[config.mk]
export PLATFORM = asap7
export DESIGN_NAME = hd
export DESIGN_NICKNAME = d
export VERILOG_FILES = /design/src/rtl/hd.sv
export SDC_FILE = /design/constraint.sdc
export NUM_CORES = 1
export LEC_CHECK = 0
export CAP_MARGIN = 20
export CELL_PAD_IN_SITES_DETAIL_PLACEMENT = 1
export CELL_PAD_IN_SITES_GLOBAL_PLACEMENT = 1
export CORE_ASPECT_RATIO = 0.75
export CORE_MARGIN = 1
export CORE_UTILIZATION = 40
export CORNER = TC
export DETAILED_ROUTE_END_ITERATION = 12
export DONT_BUFFER_PORTS = 1
export PLACE_DENSITY = 0.68
export SLEW_MARGIN = 20
export SYNTH_ARGS = -nofsm -noshare
export SYNTH_HDL_FRONTEND = slang
export SYNTH_SLANG_ARGS = --single-unit
export TNS_END_PERCENT = 5
[constraint.sdc]
# times in ps, capacitances in fF
create_clock -name clk -period 810 [get_ports clk]
set_clock_uncertainty 20 [all_clocks]
set_input_delay 81 -clock clk [delete_from_list [all_inputs] [get_ports clk]]
set_output_delay 81 -clock clk [all_outputs]
set_load 5 [all_outputs]
[src/rtl/hd.sv]
// Valid/ready capture register with handshake FSM, transfer pulse and transfer counter.
// Optional stall-protocol checker enabled by defining HD_STALL_CHECK_EN.
module hd #(
  parameter int DATA_WIDTH = 16,
  parameter int CNT_WIDTH  = 16
) (
  input  logic                  clk,
  input  logic                  rst,
  input  logic                  ready,
  input  logic                  valid,
  input  logic [DATA_WIDTH-1:0] data_src,
  output logic [DATA_WIDTH-1:0] data_dest,
  output logic                  xfer,
  output logic [1:0]            state,
  output logic [CNT_WIDTH-1:0]  xfer_count,
  output logic                  stall_err
);

  typedef enum logic [1:0] {
    IDLE = 2'b00,
    WAIT = 2'b01,
    XFER = 2'b10
  } state_t;

  state_t                state_q, state_d;
  logic [DATA_WIDTH-1:0] data_q;
  logic                  xfer_q;
  logic [CNT_WIDTH-1:0]  cnt_q;
  logic                  fire;

  assign fire = valid && ready;

  // Next state depends only on the current inputs, never on the current state.
  always_comb begin
    state_d = IDLE;
    if (fire)       state_d = XFER;
    else if (valid) state_d = WAIT;
  end

  always_ff @(posedge clk or posedge rst) begin
    if (rst) begin
      state_q <= IDLE;
      data_q  <= '0;
      xfer_q  <= 1'b0;
      cnt_q   <= '0;
    end else begin
      state_q <= state_d;
      xfer_q  <= fire;
      if (fire) begin
        data_q <= data_src;
        cnt_q  <= cnt_q + 1'b1;
      end
    end
  end

  assign data_dest  = data_q;
  assign xfer       = xfer_q;
  assign state      = state_q;
  assign xfer_count = cnt_q;

`ifdef HD_STALL_CHECK_EN
  logic [DATA_WIDTH-1:0] shadow_q;
  logic                  err_q;

  always_ff @(posedge clk or posedge rst) begin
    if (rst) begin
      shadow_q <= '0;
      err_q    <= 1'b0;
    end else begin
      if (state_d == WAIT) shadow_q <= data_src;
      if (state_q == WAIT && (!valid || data_src != shadow_q)) err_q <= 1'b1;
    end
  end

  assign stall_err = err_q;
`else
  assign stall_err = 1'b0;
`endif

endmodule

# --- Word level (Yosys, flattened, before mapping) ---
# Cells that the tools add are included.
op_classes:
  n_lt_le_gt_ge: 0
  eq_ne: 0
  n_reduce_logical: 1
  mux: 2
  n_addsub: 1
  div: 0
  bitwise_logic: 0
  n_mul: 0
  shift: 0
ops:
  columns: ["operator", "n"]
  rows:
  - ["adder 16 x 1 -> 16 bit, second input constant", 1]
  - ["two-way mux 2 bit", 1]
  - ["logical AND 1 bit", 1]
  - ["two-way mux 1 bit", 1]
totals:
  inputBits: 20
  mem_count: 0
  output_inout_bits: 36
  elab_cells: 8
  latch_bits: 0
  regBits: 35
  rom_bits: 0
  mem_bits_rw: 0

# --- Depth between registers and ports, before layout ---
# Gate-level depths: netlist (run 1).
logic_depth:
  ltp_word: 2
  mapped_depth: 5
  depth_no_buf: 4

# --- Least setup slack after synthesis (run 1) ---
# OpenSTA, ideal clock, no wires.
synth_path:
  path_kind: "flip-flop to flip-flop"
  from: "register cnt_q[6] (netlist: xfer_count[6])"
  to: "register cnt_q[15] (netlist: xfer_count[15])"
  n_path_buf: 0
  period_less_slack_ps: 282.2
  path_stages_with_launch: 5
  setup_slack_ps: 527.8
  setup_ps: 28.0
  arrival_time_ps: 234.1
  t_required_ps: 762.0
  path_cell_list: "DFFASRHQNx1 > OR4x1 > OR4x2 > OR5x1 > XNOR2x1"
synth_between:
  elab_chain_cells: 1
synth_lines:
  columns: ["item", "line_no", "text"]
  rows:
  - ["start, declared", "28", "logic [CNT_WIDTH-1:0] cnt_q;"]
  - ["start signal, assigned", "51", "cnt_q <= cnt_q + 1'b1;"]
  - ["adder 16 x 1 -> 16 bit", "51", null]
# Every way passes these cells.
# A chain may end at the register's enable or synchronous reset.

# --- Final worst setup path (run 1) ---
layout_path:
  from: "input valid"
  to: "register cnt_q[1] (netlist: xfer_count[1])"
layout_between:
  elab_chain_cells: 1
layout_lines:
  columns: ["item", "line_no", "text"]
  rows:
  - ["start, declared", "10", "input logic valid,"]
  - ["logical AND 1 bit", "31", "assign fire = valid && ready;"]
# Every way passes these cells.

==> impl_metrics.tcl, run 1 <==
set metrics [dict create \
    run_status "finished clean" \
    hold_ws_ps 6.836 \
    synth-seq-cells 34 \
    design_area_um2 25.78 \
    maxCapViolCount 0 \
    route.top_layer_used "M5" \
    cts_buffer_depth 2 \
    p_comb_frac 0.313 \
    portBuffers 0 \
    slew_headroom 0.4632 \
    seq_area_frac_synth 0.5729 \
    drv_slew 0 \
    cts_tree "done" \
    cp.required_ps 836 \
    place_hpwl_um 331.8 \
    dieArea_um2 90.54 \
    clock_latency_ps 51 \
    grt_pass1_wl_um 657 \
    ant_nets 0 \
    criticalPathCategory "in2reg" \
    rsz0062_at_grt "false" \
    final_cell_mix "INVx1, DFFASRHQNx1, TIEHIx1, OR2x2, OA21x2" \
    critical_path.max_fanout 25 \
    synth.avg_cell_area_um2 0.1520 \
    grt_pass1_vias 1342 \
    wirelength_um 421 \
    multi_input_area_um2 7.538 \
    startpoint "valid" \
    tightestPinTransition_ps 171.8 \
    post-cts-setup-buffers 0 \
    viasPerCell 5.713 \
    rrSetupSlack_ps 518 \
    power_leakage_nw 15.55 \
    core_um2 53.32 \
    fp.dieW_um 10.66 \
    wl_m4_um 54 \
    io_pins 56 \
    r2r-end "xfer_count[15]$_DFFE_PP0P_" \
    fp.dieH_um 8.494 \
    dpl_cell_area_um2 25.00 \
    instances_no_fill 230 \
    gp_congestion 0.5448 \
    initial_utilization 0.4219 \
    p_per_area_mw_per_mm2 5143 \
    crit_path_end_kind "flip-flop" \
    yosysWarnings 1 \
    worstHoldPathType "in2reg" \
    cts.sinks 34 \
    cts_hold_buf 0 \
    post-route-drc-count 0 \
    r2r_cells 4 \
    tns_ps 0 \
    synth.distinct_cells 19 \
    drt_iter0_drc 21 \
    p_seq_frac 0.442 \
    hold_violations 0 \
    clock-root-buffer "BUFx2" \
    switching_share 0.3773 \
    netlist.area_leader.share 0.5729 \
    grt_max_degree 35 \
    synthCells 148 \
    antennaDiodeCount 0 \
    cp-endpoint "xfer_count[1]$_DFFE_PP0P_" \
    fillers 351 \
    cp-start-kind "input port" \
    clk_pin_slew_ps 32 \
    cellInternalPower_uw 82.54 \
    drt_first_pass_iters 4 \
    min_period_over_period 0.3620 \
    synth_area_um2 22.50 \
    period_needed_ps 293.2 \
    switching_power_uw 50.02 \
    r2r-start "xfer_count[6]$_DFFE_PP0P_" \
    pwr-share-clk 0.244 \
    wl_m3_um 179 \
    post_drt_wl_per_cell_um 1.830 \
    syn_to_final_growth_pct 14.58 \
    drive_above_1_share 0.3152 \
    cts.htree.levels 2 \
    fmax_ghz 3.411 \
    overflow 0 \
    gr-usage-all-layers 0.06040 \
    cts_buffers 5 \
    postCtsResizedCells 0 \
    dp.cells 223 \
    nets 204 \
    synth_area_leaders "DFFASRHQNx1, OA21x2, INVx1" \
    setup_viol 0 \
    p_total_uw 132.6 \
    synth_top_area_cell "DFFASRHQNx1" \
    arrival_ps 319 \
    routed-via-count 1314 \
    rows 23 \
    seq_area_um2 12.89 \
    final_common_cell "INVx1" \
    ir_drop_mv 1.882 \
    wl_m2_um 149 \
]
## how the worst min path moves through the flow
stage                          startpoint                    endpoint  slack (ps)  cells after the start
2_1_floorplan  xfer_count[13]$_DFFE_PP0P_  xfer_count[14]$_DFFE_PP0P_          56                      2
3_3_place_gp   xfer_count[13]$_DFFE_PP0P_  xfer_count[14]$_DFFE_PP0P_          58                      2
3_5_place_dp    xfer_count[6]$_DFFE_PP0P_   xfer_count[6]$_DFFE_PP0P_          61                      2
4_1_cts                             valid          state[0]$_DFF_PP0_           6                      1
5_1_grt                             valid          state[0]$_DFF_PP0_         0.8                      1
6_report                            valid          state[0]$_DFF_PP0_           7                      1
## worst max-delay path: stages
cell and delay [ps]:
NAND2x1 72, INVx1 99, AO21x1 40, AND2x2 21
## through the flow
stage	setup WS (ps)	util
final	516.8	0.4835
after global routing	508.7	0.4835
after CTS	517.7	0.4835
after detailed placement	463.4	0.4690
after global placement	471.5	0.4690
after floorplan	527.8	-
## cell type report
type	count	share of cell area
Clock buffer	7	0.02998
Multi-Input combinational cell	70	0.2924
Sequential cell	34	0.5000
Timing Repair Buffer	1	0.003394
Inverter	37	0.06278
Tie cell	35	0.05939
Tap cell	46	0.05204
## cells in the mapped netlist, drive strengths merged
library cell  instances
INV                  37
DFFASRHQN            34
OR2                  18
OA21                 16
XNOR2                13
OR4                   7
OR3                   6
BUF                   5
AND2                  4
NAND2                 2
AO21                  1
NOR2                  1
OAI21                 1
OR5                   1
TIEHI                 1
TIELO                 1
## flip-flops by register name (all words and copies together), names as in the netlist
register,flops
data_dest,16
xfer_count,16
state,2
## kinds of logic after synthesis
kind of cell | synth area share
and+or+nand+nor | 0.1588
AOI/OAI and AO/OA | 0.08166
other | 0.003889
buffers and inverters | 0.08814
xor gates and xnor gates | 0.09462
DFF | 0.5729
## power groups by stage
| stage | registers [mW] | logic (mW) | clock network, mW |
|---|---|---|---|
| global placement | 0.0599 | 0.0412 | 0 |
| global route | 0.0592 | 0.0433 | 0.0347 |
| detailed placement | 0.0599 | 0.0419 | 0 |
| floorplan | 0.0592 | 0.0389 | 0 |
| CTS | 0.0587 | 0.0419 | 0.0331 |
| finish | 0.0586 | 0.0415 | 0.0324 |
## per-layer routing
metal / track usage / up-vias
M1: - / 471
M2: 0.1171 / 713
M3: 0.1146 / 85
M4: 0.03987 / 45
M5: 0.02742 / 0
M6: 0 / 0
M7: 0 / -
Note: power is estimated with default switching activity, not from simulation.
==> inputs of run 2 (changes only) <==
--- a/config.mk
+++ b/config.mk
@@ -14,7 +14,7 @@
 export CORNER = TC
 export DETAILED_ROUTE_END_ITERATION = 12
 export DONT_BUFFER_PORTS = 1
-export PLACE_DENSITY = 0.68
+export PLACE_DENSITY = 0.71
 export SLEW_MARGIN = 20
 export SYNTH_ARGS = -nofsm -noshare
 export SYNTH_HDL_FRONTEND = slang
==> constraint.sdc (replaced) <==
# times in ps, capacitances in fF
create_clock -name clk -period 251 [get_ports clk]
set_clock_uncertainty 20 [all_clocks]
set_input_delay 25.1 -clock clk [delete_from_list [all_inputs] [get_ports clk]]
set_output_delay 25.1 -clock clk [all_outputs]
set_load 5 [all_outputs]
==> impl_metrics.tcl, run 2 (synthesis gave the netlist of run 1 again) <==
set metrics [dict create \
    rsz0062_at_grt "true" \
    post-route-drc-count 0 \
    ir_drop_mv 5.733 \
    worst-path-buf-inv 0 \
    overflow 0 \
    setup_slack_ps -17.81 \
    crit_path_end_kind "flip-flop" \
    run_status "finished with violations" \
    place_ws_ps -18.96 \
    cts.sinks 34 \
    grt_pass1_wl_um 778 \
    min_period_over_period 1.071 \
    place_hpwl_um 334.5 \
    cts.htree.levels 2 \
    instances_no_fill 290 \
    tns_ps -59.57 \
    post_drt_wl_per_cell_um 1.741 \
    p_per_area_mw_per_mm2 15590 \
    syn_to_final_growth_pct 35.13 \
    drt_first_pass_iters 4 \
    wirelength_um 505 \
    drt_iter0_drc 42 \
    criticalPathCategory "reg2reg" \
    gr-usage-all-layers 0.07021 \
    clock_latency_ps 51 \
    path_cells "OR4x1, OR3x1, OR5x1, XNOR2x1" \
    grt_use_m3 0.1527 \
    fmax_ghz 3.720 \
    ant_nets 0 \
    crit_path_top_delay_cell "DFFASRHQNx1" \
    routed-via-count 1593 \
    violations "setup timing" \
    worstHoldPathType "in2async" \
    use_m2 0.1316 \
    dieArea_um2 90.54 \
    nets 263 \
    io_pins 56 \
    m4_usage 0.03262 \
    cts_tree "done" \
    critPathMaxStageDelay_ps 66 \
    grt_max_degree 35 \
    fp.dieW_um 10.66 \
    cts_buffers 5 \
    grt_pass1_vias 1590 \
    fp.dieH_um 8.494 \
    core_um2 53.32 \
    initial_utilization 0.4219 \
    rows 23 \
    final_cell_mix "BUFx2, INVx1, DFFASRHQNx1, TIEHIx1, BUFx3" \
    slew_headroom 0.5876 \
    hold_violations 0 \
    dp.cells 239 \
    maxCapViolCount 0 \
    drive_above_1_share 0.4836 \
    clk_pin_slew_ps 33 \
    power_leakage_nw 21.58 \
    final_common_cell "BUFx2" \
    postCtsResizedCells 0 \
    arrival_ps 281 \
    cts_buffer_depth 2 \
    p_total_uw 473.9 \
    tightestPinTransition_ps 132.0 \
    drv_slew 0 \
    busiest_layer "M3" \
    antennaDiodeCount 0 \
    gp_congestion 0.5243 \
    viasPerCell 5.493 \
    crit_family "simple AND/OR/NAND/NOR gates" \
    period_needed_ps 268.8 \
    setup_viol 8 \
    clock-root-buffer "BUFx2" \
    critical_path.max_fanout 5 \
    portBuffers 0 \
    cp.required_ps 263 \
    cp-start-kind "flip-flop" \
]
[run 2: layout make-up]
type                    count  area [um2]
inverters                  37       1.618
fillers                   413       22.92
tie cells                  35       1.531
well taps                  46       1.341
repair buffers             60       4.666
multi-input cells          70       7.538
clock buffers               8      0.8165
flip-flops and latches     34       12.89
[run 2: power breakdown]
| part | internal [mW] | switching (mW) |
|---|---|---|
| Combinational | 0.0760 | 0.108 |
| Sequential | 0.171 | 0.0131 |
| Clock | 0.0540 | 0.0516 |
| Total | 0.301 | 0.173 |
[run 2: tightest hold or removal path, cell delays in order]
cell and delay [ps]:
BUFx2 15, INVx1 7, BUFx2 16, BUFx3 47
[run 2: path summary, 6_finish.rpt]
check                                            from                          to  slack, ps  cells past startpoint
setup / recovery            xfer_count[3]$_DFFE_PP0P_  xfer_count[15]$_DFFE_PP0P_        -18                      4
hold / removal                                    rst    data_dest[2]$_DFFE_PP0P_          1                      4
setup reg to reg            xfer_count[3]$_DFFE_PP0P_  xfer_count[15]$_DFFE_PP0P_        -18                      4
hold reg to reg            xfer_count[12]$_DFFE_PP0P_  xfer_count[12]$_DFFE_PP0P_         60                      2
max in group asynchronous                         rst   xfer_count[9]$_DFFE_PP0P_        177                      4
min in group clk                          data_src[2]    data_dest[2]$_DFFE_PP0P_          3                      4
[run 2: repair_timing]
action / 4_1_cts / 5_1_grt
endpoints found under the setup margin: 8 / 9
setup buffers: 0 / 3
gates cloned: 0 / 0
pin swaps: 8 / 6
hold buffers: 39 / 1
hold endpoints to repair: 52 / 1
[run 2: stage by stage]
| stage | util | hold WS, ps | instance area, um2 |
|---|---|---|---|
| after floorplan | - | 11.88 | 23.94 |
| after global placement | 0.4952 | 13.34 | 26.40 |
| after detailed placement | 0.4952 | 13.21 | 26.40 |
| after CTS | 0.5639 | 1.668 | 30.06 |
| after global routing | 0.5701 | 0.5470 | 30.40 |
| final | 0.5701 | 1.326 | 30.40 |
[run 2: routing by layer]
layer  up-vias  routed length (um)  part of all wire
M7           -                   0                 0
M1         591                   -                 -
M5           0                  31             0.061
M4          36                  47             0.093
M2         863                 168              0.33
M6           0                   0                 0
M3         103                 257              0.51
==> inputs of run 3 (changes only) <==
--- a/config.mk
+++ b/config.mk
@@ -14,7 +14,8 @@
 export CORNER = TC
 export DETAILED_ROUTE_END_ITERATION = 12
 export DONT_BUFFER_PORTS = 1
-export PLACE_DENSITY = 0.71
+export PLACE_DENSITY_LB_ADDON = 0.25
+export SETUP_SLACK_MARGIN = 15.0
 export SLEW_MARGIN = 20
 export SYNTH_ARGS = -nofsm -noshare
 export SYNTH_HDL_FRONTEND = slang
==> impl_metrics.tcl, run 3 (synthesis gave the netlist of run 1 again) <==
set metrics [dict create \
    post-route-drc-count 0 \
    min_period_over_period 1.098 \
    drt_first_pass_iters 3 \
    portBuffers 0 \
    rsz0062_at_grt "true" \
    cts_tree "done" \
    clock-root-buffer "BUFx2" \
    drive_above_1_share 0.5080 \
    cp.required_ps 263 \
    fp.dieH_um 8.494 \
    power_leakage_nw 22.18 \
    syn_to_final_growth_pct 38.04 \
    ant_nets 0 \
    grt_pass1_vias 1626 \
    m4_usage 0.04078 \
    clock_latency_ps 51 \
    crit_path_top_delay_cell "DFFASRHQNx1" \
    period_needed_ps 275.6 \
    core_um2 53.32 \
    final_cell_mix "BUFx2, INVx1, DFFASRHQNx1, TIEHIx1, OR2x2" \
    post_drt_wl_per_cell_um 1.726 \
    grt_use_m3 0.1498 \
    maxCapViolCount 0 \
    cts.htree.levels 2 \
    dieArea_um2 90.54 \
    viasPerCell 5.426 \
    design_area_um2 31.06 \
    busiest_layer "M3" \
    cp-start-kind "flip-flop" \
    rows 23 \
    worstHoldPathType "in2reg" \
    slew_headroom 0.6960 \
    fmax_ghz 3.628 \
    wirelength_um 511 \
    drt_iter0_drc 25 \
    p_per_area_mw_per_mm2 15550 \
    place_hpwl_um 328.4 \
    fp.dieW_um 10.66 \
    initial_utilization 0.4219 \
    cts_buffer_depth 2 \
    dpl_cell_area_um2 26.38 \
    critPathMaxStageDelay_ps 70 \
    grt_pass1_wl_um 799 \
    final_common_cell "BUFx2" \
    fillers 416 \
    critical_path.max_fanout 4 \
    tightestPinTransition_ps 97.29 \
    violations "setup timing" \
    path_cells "OR4x1, OR4x2, OR5x1, XNOR2x1" \
    hold_violations 0 \
    drv_slew 0 \
    cts.sinks 34 \
    criticalPathCategory "reg2reg" \
    crit_family "simple AND/OR/NAND/NOR gates" \
    hold_ws_ps 5.198 \
    ir_drop_mv 5.938 \
    crit_path_end_kind "flip-flop" \
    nets 269 \
    run_status "finished with violations" \
    routed-via-count 1606 \
    use_m2 0.1358 \
    setup_slack_ps -24.64 \
    final_util 0.5824 \
    gp_congestion 0.5232 \
    setup_viol 8 \
    overflow 0 \
    clk_pin_slew_ps 32 \
    gr-usage-all-layers 0.07262 \
    tns_ps -97.80 \
    io_pins 56 \
    cts_buffers 5 \
    instances_no_fill 296 \
    dp.cells 238 \
    worst-path-buf-inv 0 \
    grt_max_degree 33 \
    antennaDiodeCount 0 \
    arrival_ps 288 \
]
run 3: changes by cell type in the layout (fill, tap and decap cells not counted), moves of 2 or more:
cell / previous run / this run
BUFx2: 46 / 55
BUFx3: 20 / 14
BUFx6f: 0 / 3
INVx1: 37 / 35
run 3: final timing paths:
path                       slack (ps)                         end                  startpoint  depth (start not counted)
max                               -25  xfer_count[15]$_DFFE_PP0P_   xfer_count[5]$_DFFE_PP0P_                          4
max reg2reg                       -25  xfer_count[15]$_DFFE_PP0P_   xfer_count[5]$_DFFE_PP0P_                          4
min reg2reg                        61  xfer_count[12]$_DFFE_PP0P_  xfer_count[12]$_DFFE_PP0P_                          2
max in group asynchronous         131    data_dest[6]$_DFFE_PP0P_                         rst                          6
min in group asynchronous          12    data_dest[1]$_DFFE_PP0P_                         rst                          5
min                                 5    data_dest[3]$_DFFE_PP0P_                 data_src[3]                          4
run 3: routing by layer:
| layer | routed length, um | vias up |
|---|---|---|
| M1 | - | 603 |
| M2 | 158 | 862 |
| M3 | 248 | 100 |
| M4 | 62 | 41 |
| M5 | 42 | 0 |
| M6 | 0 | 0 |
| M7 | 0 | - |
run 3: through the flow:
| step | setup WS [ps] | power [mW] |
|---|---|---|
| 2_1_floorplan | -25.44 | 0.3166 |
| 3_3_place_gp | -24.97 | 0.3528 |
| 3_5_place_dp | -28.43 | 0.3556 |
| 4_1_cts | -26.22 | 0.4784 |
| 5_1_grt | -32.57 | 0.5005 |
| 6_report | -24.64 | 0.4829 |
run 3: layout make-up:
class	count	area (um2)	area share
Sequential cell	34	12.89	0.4150
Multi-Input combinational cell	70	7.552	0.2432
Timing Repair Buffer	66	5.234	0.1685
Inverter	37	1.691	0.05446
Tie cell	35	1.531	0.04930
Tap cell	46	1.341	0.04319
Clock buffer	8	0.8165	0.02629
run 3: power breakdown:
part	leakage, nW	switching, mW	total (mW)	internal [mW]
combinational	15.1	0.111	0.193	0.0817
clock	0.955	0.0516	0.106	0.0540
sequential	6.11	0.0135	0.184	0.171
run 3: worst min-delay path, cell delays in order:
cell	delay, ps
BUFx2	15
OR2x2	22
BUFx2	18
OA21x2	16
run 3: what timing repair did:
| item | CTS | global route |
|---|---|---|
| setup buffers | 1 | 0 |
| hold endpoints to repair | 54 | 8 |
| setup endpoints to repair | 10 | 12 |
| pin swaps | 11 | 4 |
| hold buffers | 41 | 8 |
| gates resized for setup | 4 | 6 |
